File: src/rtl/s_to_p_if.sv
// Serial link bundle between the LSB-first serializer side and the s_to_p deserializer.
// The driver of the link uses master; the deserializer uses slave.
interface s_to_p_if #(
  parameter int WIDTH = 16
);
  localparam int ONES_W = $clog2(WIDTH + 1);

  logic              EN;
  logic              S_TO_P_IN;
  logic [WIDTH-1:0]  S_TO_P_OUT;
  logic              VALID;
  logic              BUSY;
  logic [ONES_W-1:0] ONES;

  modport master (
    output EN,
    output S_TO_P_IN,
    input  S_TO_P_OUT,
    input  VALID,
    input  BUSY,
    input  ONES
  );

  modport slave (
    input  EN,
    input  S_TO_P_IN,
    output S_TO_P_OUT,
    output VALID,
    output BUSY,
    output ONES
  );
endinterface

File: src/rtl/s_to_p.sv
// LSB-first serial-to-parallel deserializer with active-low EN framing, a fixed
// lead-in of discarded samples, one word per EN-low window and a running popcount.
module s_to_p #(
  parameter int WIDTH = 16,
  parameter int LEAD  = 2
) (
  input  logic      CLK,
  input  logic      RST_N,
  s_to_p_if.slave   bus
);

  localparam int CNT_W  = $clog2(LEAD + WIDTH + 1);
  localparam int ONES_W = $clog2(WIDTH + 1);
  localparam logic [CNT_W-1:0] LAST_CNT = CNT_W'(LEAD + WIDTH - 1);
  localparam logic [CNT_W-1:0] SKIP_END = CNT_W'((LEAD > 0) ? LEAD - 1 : 0);
  localparam logic [CNT_W-1:0] LEAD_CNT = CNT_W'(LEAD);

  typedef enum logic [1:0] {
    IDLE  = 2'd0,
    SKIP  = 2'd1,
    SHIFT = 2'd2,
    DONE  = 2'd3
  } state_t;

  state_t              state_q, state_d;
  logic [CNT_W-1:0]    cnt_q, cnt_d;
  logic [WIDTH-1:0]    shift_q, shift_d;
  logic [ONES_W-1:0]   run_q, run_d;
  logic [WIDTH-1:0]    out_q, out_d;
  logic [ONES_W-1:0]   ones_q, ones_d;
  logic                valid_q, valid_d;
  logic                busy_q, busy_d;

  logic [CNT_W-1:0]    bit_k;
  logic [WIDTH-1:0]    word_w;
  logic [ONES_W-1:0]   run_inc;

  // Writes one sampled bit into position k of the word being assembled.
  function automatic logic [WIDTH-1:0] place_bit(
    input logic [WIDTH-1:0] w,
    input logic             b,
    input logic [CNT_W-1:0] k
  );
    logic [WIDTH-1:0] r;
    r = w;
    for (int i = 0; i < WIDTH; i++) begin
      if (k == CNT_W'(i)) r[i] = b;
    end
    return r;
  endfunction

  // cnt_q holds the index n of the sample arriving at the next edge.
  assign bit_k   = cnt_q - LEAD_CNT;
  assign word_w  = place_bit(shift_q, bus.S_TO_P_IN, bit_k);
  assign run_inc = run_q + ONES_W'(bus.S_TO_P_IN);

  always_comb begin
    state_d = state_q;
    cnt_d   = cnt_q;
    shift_d = shift_q;
    run_d   = run_q;
    out_d   = out_q;
    ones_d  = ones_q;
    valid_d = 1'b0;

    if (bus.EN) begin
      // Abort or idle: completed outputs are kept, frame progress is dropped.
      state_d = IDLE;
      cnt_d   = '0;
      shift_d = '0;
      run_d   = '0;
    end else begin
      unique case (state_q)
        IDLE: begin
          cnt_d = CNT_W'(1);
          if (LEAD == 0) begin
            shift_d = place_bit('0, bus.S_TO_P_IN, '0);
            run_d   = ONES_W'(bus.S_TO_P_IN);
            state_d = SHIFT;
          end else if (LEAD == 1) begin
            state_d = SHIFT;
          end else begin
            state_d = SKIP;
          end
        end
        SKIP: begin
          cnt_d = cnt_q + CNT_W'(1);
          if (cnt_q == SKIP_END) state_d = SHIFT;
        end
        SHIFT: begin
          cnt_d   = cnt_q + CNT_W'(1);
          shift_d = word_w;
          run_d   = run_inc;
          if (cnt_q == LAST_CNT) begin
            out_d   = word_w;
            ones_d  = run_inc;
            valid_d = 1'b1;
            state_d = DONE;
          end
        end
        DONE: begin
          state_d = DONE;
        end
        default: begin
          state_d = IDLE;
        end
      endcase
    end

    busy_d = (state_d == SKIP) || (state_d == SHIFT);
  end

  always_ff @(posedge CLK or negedge RST_N) begin
    if (!RST_N) begin
      state_q <= IDLE;
      cnt_q   <= '0;
      shift_q <= '0;
      run_q   <= '0;
      out_q   <= '0;
      ones_q  <= '0;
      valid_q <= 1'b0;
      busy_q  <= 1'b0;
    end else begin
      state_q <= state_d;
      cnt_q   <= cnt_d;
      shift_q <= shift_d;
      run_q   <= run_d;
      out_q   <= out_d;
      ones_q  <= ones_d;
      valid_q <= valid_d;
      busy_q  <= busy_d;
    end
  end

  assign bus.S_TO_P_OUT = out_q;
  assign bus.ONES       = ones_q;
  assign bus.VALID      = valid_q;
  assign bus.BUSY       = busy_q;

endmodule

File: src/flat_wrapper.sv
// flat-port wrapper written by rule: the top's interface ports become plain ports
module s_to_p_flat 
#(
  parameter int WIDTH = 16,
  parameter int LEAD  = 2
)
  (CLK, RST_N, bus_EN, bus_S_TO_P_IN, bus_S_TO_P_OUT, bus_VALID, bus_BUSY, bus_ONES);
  s_to_p_if #(.WIDTH(WIDTH)) bus_i ();
  input  logic CLK;
  input  logic RST_N;
  input wire logic [$bits(bus_i.EN)-1:0] bus_EN;
  input wire logic [$bits(bus_i.S_TO_P_IN)-1:0] bus_S_TO_P_IN;
  output wire logic [$bits(bus_i.S_TO_P_OUT)-1:0] bus_S_TO_P_OUT;
  output wire logic [$bits(bus_i.VALID)-1:0] bus_VALID;
  output wire logic [$bits(bus_i.BUSY)-1:0] bus_BUSY;
  output wire logic [$bits(bus_i.ONES)-1:0] bus_ONES;
  assign bus_i.EN = bus_EN;
  assign bus_i.S_TO_P_IN = bus_S_TO_P_IN;
  assign bus_S_TO_P_OUT = bus_i.S_TO_P_OUT;
  assign bus_VALID = bus_i.VALID;
  assign bus_BUSY = bus_i.BUSY;
  assign bus_ONES = bus_i.ONES;
  s_to_p #(.WIDTH(WIDTH), .LEAD(LEAD)) u_core (.CLK(CLK), .RST_N(RST_N), .bus(bus_i));
endmodule
File: config.mk
export PLATFORM = asap7
export DESIGN_NAME = s_to_p_flat
export DESIGN_NICKNAME = d
export VERILOG_FILES = /design/src/rtl/s_to_p_if.sv /design/src/rtl/s_to_p.sv /design/src/flat_wrapper.sv
export SDC_FILE = /design/constraint.sdc
export NUM_CORES = 1
export LEC_CHECK = 0
export ABC_AREA = 1
export BUFFER_PORTS_ARGS = -buffer_cell BUFx2_ASAP7_75t_R
export CORE_ASPECT_RATIO = 0.6
export CORE_MARGIN = 1.5
export CORE_UTILIZATION = 56
export CORNER = TC
export CTS_BUF_LIST = BUFx2_ASAP7_75t_R
export DETAILED_ROUTE_END_ITERATION = 6
export GPL_TIMING_DRIVEN = 0
export PLACE_DENSITY = 0.8
export SYNTH_ARGS = -nofsm -noshare
export SYNTH_HDL_FRONTEND = slang
export SYNTH_SLANG_ARGS = --single-unit
File: constraint.sdc
# times in ps, capacitances in fF
create_clock -name CLK -period 240 [get_ports CLK]
set_clock_uncertainty 15 [all_clocks]
set_input_delay 24 -clock CLK [delete_from_list [all_inputs] [get_ports CLK]]
set_output_delay 24 -clock CLK [all_outputs]
set_load 3 [all_outputs]
======== Yosys cells after proc, flatten, opt, wreduce, memory -nomap -nowiden ========
Index checks and enable logic that the tools add are counted.
Widths: inputs -> output; s select.
word-level totals
  bits in registers ....................... 51
  word-level logic and storage cells ...... 70
  output and inout port bits .............. 23
  input port bits ......................... 4
operators by class
  reductions and logical operators ........ 7
  add/sub/neg operators ................... 3
  bitwise gates (word level) .............. 1
  multiplexer cells ....................... 29
  eq/ne operators ......................... 22
operators by type and width
  cell                 count
  $eq 5x4->1 const B   8
  $mux 16              2
  $eq 5x3->1 const B   4
  $mux 1               19
  $mux 5               3
  $eq 5x1->1 const B   2
  $eq 5x2->1 const B   2
  $pmux 5 s2           1
  $pmux 2 s4           1
  $eq 2x2->1 const B   3
  $mux 2               3
  $add 5x1->5          1
  $add 5x1->5 const B  1
  $eq 5x5->1 const B   1
  $logic_not 5->1      1
  $sub 5x2->5 const B  1
  $eq 2x1->1 const B   2
  $reduce_and 3->1     1
  $reduce_bool 3->1    1
  $logic_not 2->1      1
  $reduce_bool 2->1    1
  $reduce_or 2->1      1
  $logic_or 1x1->1     1
  $not 1->1            1

======== Logic depth before layout (Yosys ltp) ========
Gate-level depths: netlist (run 1).
  word-level depth ........................ 6
  mapped depth ............................ 9
  gate-level depth less buffers ........... 8

======== Worst setup path before layout (run 1) ========
No wires, ideal clock.
  path kind ............................... register -> register
  from .................................... reg u_core.cnt_q[1]
  to ...................................... reg u_core.shift_q[13]
  arrival ................................. 233.6 ps
  library setup time ...................... 28.3 ps
  setup slack ............................. -37.0 ps
  buffers on the path ..................... 0
  stages on the path, launching flop included .. 8
  period minus slack after synthesis ...... 277.0 ps
  required time ........................... 196.7 ps
  cells stage by stage .................... DFFASRHQNx1 -> NOR2x1 -> NAND2x1 -> NOR2x1 -> NAND2x1 -> NOR2x1 -> AO21x1 -> OAI21x1
between the ends
  longest elaborated chain between the ends .. 5
RTL lines
  what                    RTL line       text
  from (decl)             s_to_p.sv:26   logic [CNT_W-1:0] cnt_q, cnt_d;
  from (signal assigned)  s_to_p.sv:125  cnt_q <= cnt_d;
  $sub 5x2->5             s_to_p.sv:53   assign bit_k = cnt_q - LEAD_CNT;
  $eq 5x4->1              s_to_p.sv:47   if (k == CNT_W'(i)) r[i] = b;
  $mux 1                  s_to_p.sv:47
  $mux 16                 s_to_p.sv:73   unique case (state_q)
  $mux 16                 s_to_p.sv:66   if (bus.EN) begin
  to (signal assigned)    s_to_p.sv:126  shift_q <= shift_d;
  to (decl)               s_to_p.sv:27   logic [WIDTH-1:0] shift_q, shift_d;
No other way between the ends. The select of a mux whose other input is x is not followed.
A chain may end at the register's enable or synchronous reset.

======== Worst setup path in the final report (run 1) ========
  from .................................... reg u_core.cnt_q[1]
  to ...................................... reg u_core.ones_q[1] (netlist: u_core.bus.ONES[1])
between the ends
  longest elaborated chain between the ends .. 2
RTL lines
  what                               RTL line       text
  $eq 5x5->1                         s_to_p.sv:94   if (cnt_q == LAST_CNT) begin
  $reduce_and 3->1 (no source line)  n/a
  to (signal assigned)               s_to_p.sv:129  ones_q <= ones_d;
  to (decl)                          s_to_p.sv:30   logic [ONES_W-1:0] ones_q, ones_d;
No other way between the ends.

==> results of run 1 <==
[through the flow]
step	total power [mW]	cell area [sq um]	std cells	setup slack, ps	TNS (ps)
global placement	0.232	49.8	432	-58.5	-1594
finish	0.357	54.7	472	-43.5	-1375
floorplan	0.219	46.6	359	-34.8	-903
CTS	0.355	54.2	470	-39.7	-1187
global route	0.370	54.7	472	-49.9	-1695
detailed placement	0.232	49.8	432	-60.8	-1683
[Yosys cell counts (2+ instances only)]
library cell	instances	share of area [%]
AND2x2	3	0.61
AND3x1	5	1.0
AND5x1	6	1.6
AO21x1	14	2.8
AO22x1	4	1.2
AOI21x1	15	4.0
BUFx2	8	1.3
BUFx6f	5	1.7
DFFASRHQNx1	50	44
INVx1	42	4.2
INVx2	2	0.27
NAND2x1	38	7.7
NAND2x2	3	1.0
NOR2x1	31	6.3
NOR3x1	2	0.74
OA21x2	2	0.47
OAI21x1	40	11
OR2x2	15	3.0
OR3x1	5	1.0
OR4x1	2	0.47
OR5x1	2	0.54
XOR2x2	4	1.5
[worst register-to-register path: cells and delay by family, from the launching register on]
| kind | cells | stage delay [ps] |
|---|---|---|
| AND/OR/NAND/NOR | 4 | 82 |
| buffers and inverters | 3 | 83 |
| AO/OA/AOI/OAI | 1 | 17 |
| flip-flops | 1 | 70 |
[where the power goes]
| part | switching [mW] | total [mW] | internal, mW |
|---|---|---|---|
| Combinational | 0.0592 | 0.0922 | 0.0329 |
| Sequential | 0.00292 | 0.157 | 0.154 |
| Clock | 0.0773 | 0.109 | 0.0312 |
[layout make-up]
cell class              count  area (sq um)  area share, %
clock inverters             1        0.0729          0.133
repair buffers             57          5.12           9.36
well taps                  48          1.40           2.56
multi-input cells         198          22.0           40.3
inverters                  46          2.27           4.16
plain buffers              15          2.11           3.87
tie cells                  50          2.19           4.00
clock buffers               7         0.510          0.933
flip-flops and latches     50          19.0           34.7
[worst max path at each step]
stage / cells after the start / to / startpoint / slack (ps)
after global routing: 9 / u_core.shift_q[6]$_DFFE_PN0P_ / u_core.cnt_q[1]$_DFFE_PN0P_ / -50
after CTS: 8 / u_core.bus.BUSY$_DFF_PN0_ / u_core.cnt_q[1]$_DFFE_PN0P_ / -40
after floorplan: 7 / u_core.bus.ONES[3]$_DFFE_PN0P_ / u_core.cnt_q[1]$_DFFE_PN0P_ / -35
after global placement: 7 / u_core.bus.S_TO_P_OUT[13]$_DFFE_PN0P_ / u_core.cnt_q[1]$_DFFE_PN0P_ / -58
final: 8 / u_core.bus.ONES[1]$_DFFE_PN0P_ / u_core.cnt_q[1]$_DFFE_PN0P_ / -44
after detailed placement: 7 / u_core.shift_q[13]$_DFFE_PN0P_ / u_core.cnt_q[1]$_DFFE_PN0P_ / -61
[repair_timing]
action / 4_1_cts / 5_1_grt
pin swaps: 21 / 30
setup buffers: 22 / 1
cloned: 2 / 1
hold endpoints to repair: 64 / 0
hold buffers: 6 / 0
endpoints found under the setup margin: 47 / 44
resized for setup: 23 / 10
[sequential cells by signal (all words and copies together) (netlist names)]
name and flops:
u_core.bus.S_TO_P_OUT 16, u_core.bus.BUSY 1, u_core.state_q 2, u_core.run_q 5, u_core.bus.ONES 5, u_core.bus.VALID 1
u_core.cnt_q 5, u_core.shift_q 15
[metal layers]
layer	global-route usage, %	part of all wire (%)
M2	18.6	37
M3	14.5	48
M4	2.50	13
M5	1.40	1.8
M6	0	0
M7	0	0
[cell families after synthesis]
family / count (synthesis) / synth area share (%)
xor+xnor: 4 / 1.48
compound gates: 80 / 21.0
buf+inv: 61 / 8.80
other cells: 1 / 0.101
simple gates: 114 / 24.8
flops: 50 / 43.8
==> impl_metrics.yaml, run 1 <==
synthesis:
  synthFlopType: "DFFASRHQNx1"
  synth-async-reset-ratio_pct: 100
  synth-seq-cells: 50
  ys_warn_count: 1
  synth_cell_types: 34
  syn_avg_cell_area_sq_um: 0.139
  syn_inst: 310
  ys_seq_area_share_pct: 43.8
  synth_area_sq_um: 43.2
layout:
  nets: 427
  nFillCells: 381
  drive_above_1_share_pct: 34.4
  layout_common_cells: "DFFASRHQNx1 (50), TIEHIx1 (50), BUFx2 (43)"
  antenna-diode-count: 0
  final_core_util_pct: 74.8
  area_growth_pct: 26.4
clock_tree:
  clk_latency_ps: 58
  cts_root_buffer: "BUFx2"
  clock_sinks: 50
  cts_tree: "built"
  clk_path_buf_depth: 2
  cts_max_level: 2
  clkSlewWorstSetupHoldPaths_ps: 44
  cts_buffers: 5
power:
  p_leak_nw: 50.0
  powerDensity_nw_per_um2: 6540
  vdd_ir_drop_max_mv: 3.32
setup_path:
  cp_max_fo: 8
  cp_slowest_stage_delay_ps: 70
  ff2ff_path_depth: 8
  r2r_slack_ps: -44
  path_buf_inv: 3
  worstPathArrival_ps: 311
  crit_path_start_kind: "register"
  crit_slowest_cell: "DFFASRHQNx1"
  crit_path_cell_trace: "BUFx3 -> NAND2x2 -> NOR3x2 -> AND3x1 -> BUFx6f -> BUFx6f -> NOR2x1 -> AO21x1"
  cp-end-kind: "register"
  reg2reg_from: "u_core.cnt_q[1]$_DFFE_PN0P_"
  critPathTopFamily: "buffers and inverters"
  required_ps: 267
  worstSetupPathType: "reg -> reg"
  r2r_end: "u_core.bus.ONES[1]$_DFFE_PN0P_"
  crit_top_cell: "BUFx6f"
sta:
  slew_headroom_pct: 27.3
  period_minus_slack_ps: 284
  worstMarginPinSlew_ps: 233
  finalCritPeriodShare_pct: 118
  rsz0062_at_grt: "true"
  fmax_mhz: 3530
  drv_slew: 0
  hold_slack_ps: 0.731
  fin_ws_ps: -43.5
  finalSetupViolCount: 41
  hold_viol: 0
floorplanning:
  rows: 24
  die_h_um: 9.81
  dieWidth_um: 14.3
  coreArea_sq_um: 73.1
  fp.dieArea_sq_um: 141
  start_util_pct: 59.1
  ios: 27
grt:
  grt.total_usage_pct: 7.62
  overflow: 0
  grt_pass1_vias: 2874
  grt_max_degree: 51
  grt_pass1_wl_mm: 1.40
route:
  drc_errors: 0
  wirelength_um: 876
  vias: 3113
  wl_m2_um: 324
  postRouteAntennaNets: 0
  wl_m3_um: 421
  wl_per_cell_um: 1.86
  routed_via_density: 6.60
  drt_first_pass_iters: 4
  wl_m4_um: 114
  first_iter_violations: 80
job:
  drv_cap: 0
placement:
  place.gp.congestion: 0.550
  portBuffers: 25
  detailed_place_hpwl_um: 599
run_status:
  violations: "setup timing"
  status: "finished, violations left"
min_path:
  hp-class: "in -> async"
(Power assumes the default switching activity.)
==> inputs of run 2 (changes only) <==
==> constraint.sdc (replaced) <==
# times in ps, capacitances in fF
create_clock -name CLK -period 240 [get_ports CLK]
set_clock_uncertainty 15 [all_clocks]
set_input_delay 48 -clock CLK [delete_from_list [all_inputs] [get_ports CLK]]
set_output_delay 48 -clock CLK [all_outputs]
set_load 3 [all_outputs]
==> run 2 against run 1 <==
- the run still ends with setup timing unresolved
- critical path type unchanged
- largest power group unchanged
- sequential power about the same
- worst setup slack about the same
- die area unchanged
==> impl_metrics.yaml, run 2 (synthesis results as in run 1) <==
run_status:
  status: "finished, violations left"
  violations: "setup timing"
clock_tree:
  clock_sinks: 50
  cts_tree: "built"
  cts_root_buffer: "BUFx2"
  cts_max_level: 2
  cts_buffers: 5
  clk_path_buf_depth: 2
  clk_latency_ps: 58
  clkSlewWorstSetupHoldPaths_ps: 45
floorplanning:
  rows: 24
  coreArea_sq_um: 73.1
  ios: 27
  start_util_pct: 59.1
  dieWidth_um: 14.3
  die_h_um: 9.81
  fp.dieArea_sq_um: 141
layout:
  antenna-diode-count: 0
  area_growth_pct: 26.4
  drive_above_1_share_pct: 36.6
  layout_common_cells: "DFFASRHQNx1 (50), TIEHIx1 (50), OAI21x1 (40)"
  nets: 424
  largest_register_ff_count: 16
  nFillCells: 375
  final_core_util_pct: 74.7
grt:
  grt_max_degree: 51
  grt_pass1_wl_mm: 1.39
  overflow: 0
  grt_pass1_vias: 2855
  grt.total_usage_pct: 7.56
sta:
  hold_viol: 0
  drv_slew: 0
  period_minus_slack_ps: 284
  fin_ws_ps: -43.5
  rsz0062_at_grt: "true"
  tns_ps: -1387
  fmax_mhz: 3530
  worstMarginPinSlew_ps: 234
  slew_headroom_pct: 26.8
  finalCritPeriodShare_pct: 118
  finalSetupViolCount: 41
route:
  drt_first_pass_iters: 4
  wl_per_cell_um: 1.85
  vias: 3093
  postRouteAntennaNets: 0
  drc_errors: 0
  first_iter_violations: 90
  routed_via_density: 6.59
  wirelength_um: 869
setup_path:
  crit_slowest_cell: "DFFASRHQNx1"
  cp_max_fo: 8
  cp_slowest_stage_delay_ps: 70
  cp-end-kind: "register"
  required_ps: 267
  worstSetupPathType: "reg -> reg"
  crit_path_start_kind: "register"
  crit_top_cell: "BUFx6f"
  worstPathArrival_ps: 311
  crit_path_cell_trace: "BUFx3 -> NAND2x2 -> NOR3x2 -> AND3x1 -> BUFx6f -> BUFx6f -> NOR2x1 -> AO21x1"
power:
  power_uw: 356
  powerDensity_nw_per_um2: 6510
  p_leak_nw: 50.7
  vdd_ir_drop_max_mv: 3.28
placement:
  place.gp.congestion: 0.550
  detailed_place_hpwl_um: 599
  portBuffers: 25
min_path:
  hp-class: "in -> reg"
job:
  drv_cap: 0
[run 2: cell count changes in the layout (fill, tap and decap cells not counted), sizes merged]
cell / change
BUF: -3
[run 2: where the power goes]
group,internal [mW],switching [mW],leakage [nW]
combinational,0.0319,0.0587,42.4
clock,0.0312,0.0775,0.554
sequential,0.154,0.00293,7.73
[run 2: final cells by class]
class                      instances  area [sq um]  area share, %
multi-input combinational        198          22.0           40.3
sequential                        50          19.0           34.7
timing repair buffer              54          4.94           9.04
inverter                          46          2.43           4.45
tie                               50          2.19           4.00
buffer                            15          2.11           3.87
tap                               48          1.40           2.56
clock buffer                       7         0.510          0.934
clock inverter                     1        0.0729          0.133
[run 2: timing repair]
action	CTS	global route
gates resized for setup	23	22
pin swaps	21	30
gates cloned	2	1
hold buffers	1	0
endpoints found under the hold margin	1	0
setup buffers	22	3
setup endpoints to repair	47	58
[run 2: path summary, 6_finish.rpt]
kind / slack (ps) / from / to / cells past startpoint
setup / recovery: -44 / u_core.cnt_q[1]$_DFFE_PN0P_ / u_core.bus.ONES[1]$_DFFE_PN0P_ / 8
hold / removal: 8 / bus_S_TO_P_IN / u_core.bus.S_TO_P_OUT[15]$_DFFE_PN0P_ / 2
setup reg to reg: -44 / u_core.cnt_q[1]$_DFFE_PN0P_ / u_core.bus.ONES[1]$_DFFE_PN0P_ / 8
hold reg to reg: 45 / u_core.run_q[4]$_DFFE_PN0P_ / u_core.run_q[4]$_DFFE_PN0P_ / 1
max in group asynchronous: 145 / RST_N / u_core.bus.VALID$_DFF_PN0_ / 1
min in group asynchronous: 13 / RST_N / u_core.bus.S_TO_P_OUT[5]$_DFFE_PN0P_ / 1
[run 2: stage by stage]
step / hold WS [ps] / cells / area (sq um) / setup WS [ps]
after floorplan: 11.8 / 359 / 46.6 / -34.8
after global placement: 46.6 / 432 / 49.8 / -58.5
after detailed placement: 47.0 / 432 / 49.8 / -60.8
after CTS: 5.64 / 465 / 53.8 / -39.7
after global routing: 2.65 / 469 / 54.7 / -49.8
final: 7.95 / 469 / 54.7 / -43.5
[run 2: metal layers]
metal | wire [um] | global-route usage [%] | part of all wire [%]
M2 | 334 | 18.7 | 38
M3 | 414 | 14.1 | 48
M4 | 107 | 2.64 | 12
M5 | 14 | 1.29 | 1.6
M6 | 0 | 0 | 0
M7 | 0 | 0 | 0
[run 2: critical path, delay by kind of cell (launching register included)]
family                 cells  cell delay (ps)
AOI/OAI and AO/OA          1               17
buffers and inverters      3               80
DFF                        1               70
and+or+nand+nor            4               80
==> inputs of run 3 (changes only) <==
--- a/config.mk
+++ b/config.mk
@@ -5,16 +5,15 @@
 export SDC_FILE = /design/constraint.sdc
 export NUM_CORES = 1
 export LEC_CHECK = 0
-export ABC_AREA = 1
 export BUFFER_PORTS_ARGS = -buffer_cell BUFx2_ASAP7_75t_R
 export CORE_ASPECT_RATIO = 0.6
 export CORE_MARGIN = 1.5
-export CORE_UTILIZATION = 56
+export CORE_UTILIZATION = 55
 export CORNER = TC
 export CTS_BUF_LIST = BUFx2_ASAP7_75t_R
 export DETAILED_ROUTE_END_ITERATION = 6
 export GPL_TIMING_DRIVEN = 0
-export PLACE_DENSITY = 0.8
+export PLACE_DENSITY = 0.79
 export SYNTH_ARGS = -nofsm -noshare
 export SYNTH_HDL_FRONTEND = slang
 export SYNTH_SLANG_ARGS = --single-unit
==> run 3 against run 2 <==
- the flow still finishes with violations (setup timing)
- clock power down 6%
- worst hold slack better by 1.6 ps
- core utilization down 0.61 points
- non-clock buffer count up 12
- worst setup slack better by 34 ps
- final cell count down 7.9%
- critical path depth down 3
- via count up 0.61%
- first-iteration DRC count up 29%
- register-to-register slack better by 34 ps
- sequential power up 6%
- highest routed layer unchanged
==> impl_metrics.yaml, run 3 <==
min_path:
  hp-class: "in -> async"
power:
  p_leak_nw: 44.4
  seq_power_share_pct: 44.7
  clkPwrFrac_pct: 27.8
  p_comb_share_pct: 27.4
  power_uw: 372
  vdd_ir_drop_max_mv: 4.72
  p_switching_uw: 136
  powerDensity_nw_per_um2: 7400
  p_int_uw: 236
  netSwitchingFraction_pct: 36.5
floorplanning:
  rows: 23
  start_util_pct: 58.4
  die_h_um: 9.57
  dieWidth_um: 13.9
  ios: 27
  coreArea_sq_um: 67.7
  fp.dieArea_sq_um: 133
layout:
  area_growth_pct: 26.9
  register_area_sq_um: 19.0
  drive_above_1_share_pct: 37.6
  antenna-diode-count: 0
  largest_register_ff_count: 16
  multi_input_area_sq_um: 17.3
  nFillCells: 356
  layout_common_cells: "DFFASRHQNx1 (50), TIEHIx1 (50), BUFx3 (38)"
  nets: 390
setup_path:
  cp_max_fo: 8
  cp_slowest_stage_delay_ps: 73
  cp-end-kind: "register"
  path_buf_inv: 2
  crit_slowest_cell: "DFFASRHQNx1"
  worstPathArrival_ps: 277
  crit_top_cell: "BUFx6f"
  required_ps: 268
  critPathTopFamily: "flip-flops"
  worstSetupPathType: "reg -> reg"
  crit_path_start_kind: "register"
  crit_path_cell_trace: "BUFx6f -> BUFx6f -> AOI21x1 -> AND5x1 -> OR3x1"
sta:
  fin_ws_ps: -9.27
  drv_slew: 0
  period_minus_slack_ps: 249
  fmax_mhz: 4010
  rsz0062_at_grt: "true"
  worstMarginPinSlew_ps: 222
  slew_headroom_pct: 30.8
  hold_slack_ps: 9.54
  finalCritPeriodShare_pct: 104
  hold_viol: 0
  tns_ps: -150
  finalSetupViolCount: 26
clock_tree:
  clock_sinks: 50
  clkSlewWorstSetupHoldPaths_ps: 43
  cts_buffers: 5
  cts_tree: "built"
  clk_latency_ps: 58
  cts_max_level: 2
  clk_path_buf_depth: 2
  cts_root_buffer: "BUFx2"
grt:
  grt_pass1_vias: 2703
  overflow: 0
  grt.total_usage_pct: 7.85
  grt_pass1_wl_mm: 1.36
  grt_max_degree: 51
synthesis:
  synth_common_cells: "DFFASRHQNx1 (50), INVx1 (38), AO21x1 (21)"
  syn_avg_cell_area_sq_um: 0.149
  synth-async-reset-ratio_pct: 100
  synth-seq-cells: 50
  synth_cell_types: 35
  syn_inst: 266
  synth_most_common_cell: "DFFASRHQNx1"
  synthTopCellsByArea: "DFFASRHQNx1 (48%), AOI211x1 (4.9%), AO21x1 (4.6%)"
  synthFlopType: "DFFASRHQNx1"
  synth_area_sq_um: 39.6
  synth.top_cell.area_share_pct: 47.9
  ys_warn_count: 1
  ys_seq_area_share_pct: 47.9
  yosysTopAreaCell: "DFFASRHQNx1"
route:
  first_iter_violations: 116
  postRouteAntennaNets: 0
  wirelength_um: 871
  vias: 3112
  routed_via_density: 7.20
  drt_first_pass_iters: 3
  wl_per_cell_um: 2.02
  drc_errors: 0
placement:
  detailed_place_hpwl_um: 559
  portBuffers: 25
  place.gp.congestion: 0.517
  dpl_worst_slack_ps: -28.4
run_status:
  violations: "setup timing"
  status: "finished, violations left"
job:
  drv_cap: 0
==> run 3: stage by stage <==
step	instances	area, sq um	utilization (%)
after floorplan	315	41.9	-
after global placement	386	45.1	66.6
after detailed placement	386	45.1	66.6
after CTS	418	48.3	71.3
after global routing	432	50.2	74.1
final	432	50.2	74.1
==> run 3: path summary, 6_finish.rpt <==
check                                         startpoint                                   end  slack, ps  cells after the start
setup reg to reg             u_core.state_q[0]$_DFF_PN0_           u_core.cnt_q[3]$_DFFE_PN0P_         -9                      5
setup / recovery             u_core.state_q[0]$_DFF_PN0_           u_core.cnt_q[3]$_DFFE_PN0P_         -9                      5
max in group asynchronous                          RST_N           u_core.run_q[1]$_DFFE_PN0P_        151                      1
min in group CLK                                  bus_EN           u_core.state_q[0]$_DFF_PN0_         18                      4
hold reg to reg            u_core.shift_q[2]$_DFFE_PN0P_         u_core.shift_q[2]$_DFFE_PN0P_         38                      1
hold / removal                                     RST_N  u_core.bus.S_TO_P_OUT[4]$_DFFE_PN0P_         10                      1
==> run 3: cells by family (layout without fill, tap and decap cells) <==
group	after synthesis	after routing	share of synthesized area [%]
AOI/OAI and AO/OA	85	85	25.3
and+or+nand+nor	64	64	16.0
buffers and inverters	62	133	9.07
DFF	50	50	47.9
xor gates and xnor gates	4	4	1.62
other	1	50	0.111
==> run 3: final cells by class <==
class	count	area share (%)
flip-flops and latches	50	37.7
multi-input cells	153	34.5
repair buffers	63	10.7
inverters	44	4.53
plain buffers	18	4.38
tie cells	50	4.36
well taps	46	2.67
clock buffers	7	1.02
repair inverters	1	0.116
==> run 3: timing repair <==
action,in CTS,in global routing
hold buffers,1,0
pin swaps,12,17
setup endpoints to repair,40,42
hold endpoints to repair,1,0
setup buffers,21,12
gates cloned,3,2
gates resized for setup,19,26
==> run 3: worst register-to-register path, stage by stage (launching register included) <==
cell and delay, ps:
DFFASRHQNx1 73, BUFx6f 28, BUFx6f 19, AOI21x1 33
AND5x1 50, OR3x1 19
==> run 3: routing by layer <==
| metal | wire (um) | GRT usage, % | share of wire (%) | vias up |
|---|---|---|---|---|
| M1 | - | - | - | 1123 |
| M2 | 312 | 18.9 | 36 | 1695 |
| M3 | 419 | 15.5 | 48 | 265 |
| M4 | 121 | 2.19 | 14 | 29 |
| M5 | 17 | 1.59 | 2.0 | 0 |
| M6 | 0 | 0 | 0 | 0 |
| M7 | 0 | 0 | 0 | - |
==> run 3: power by group through the flow <==
stage	Clock [mW]	Combinational, mW	Sequential (mW)
after floorplan	0	0.0637	0.172
after global placement	0	0.0761	0.173
after detailed placement	0	0.0770	0.173
after CTS	0.106	0.0904	0.166
after global routing	0.112	0.106	0.166
final	0.103	0.102	0.166
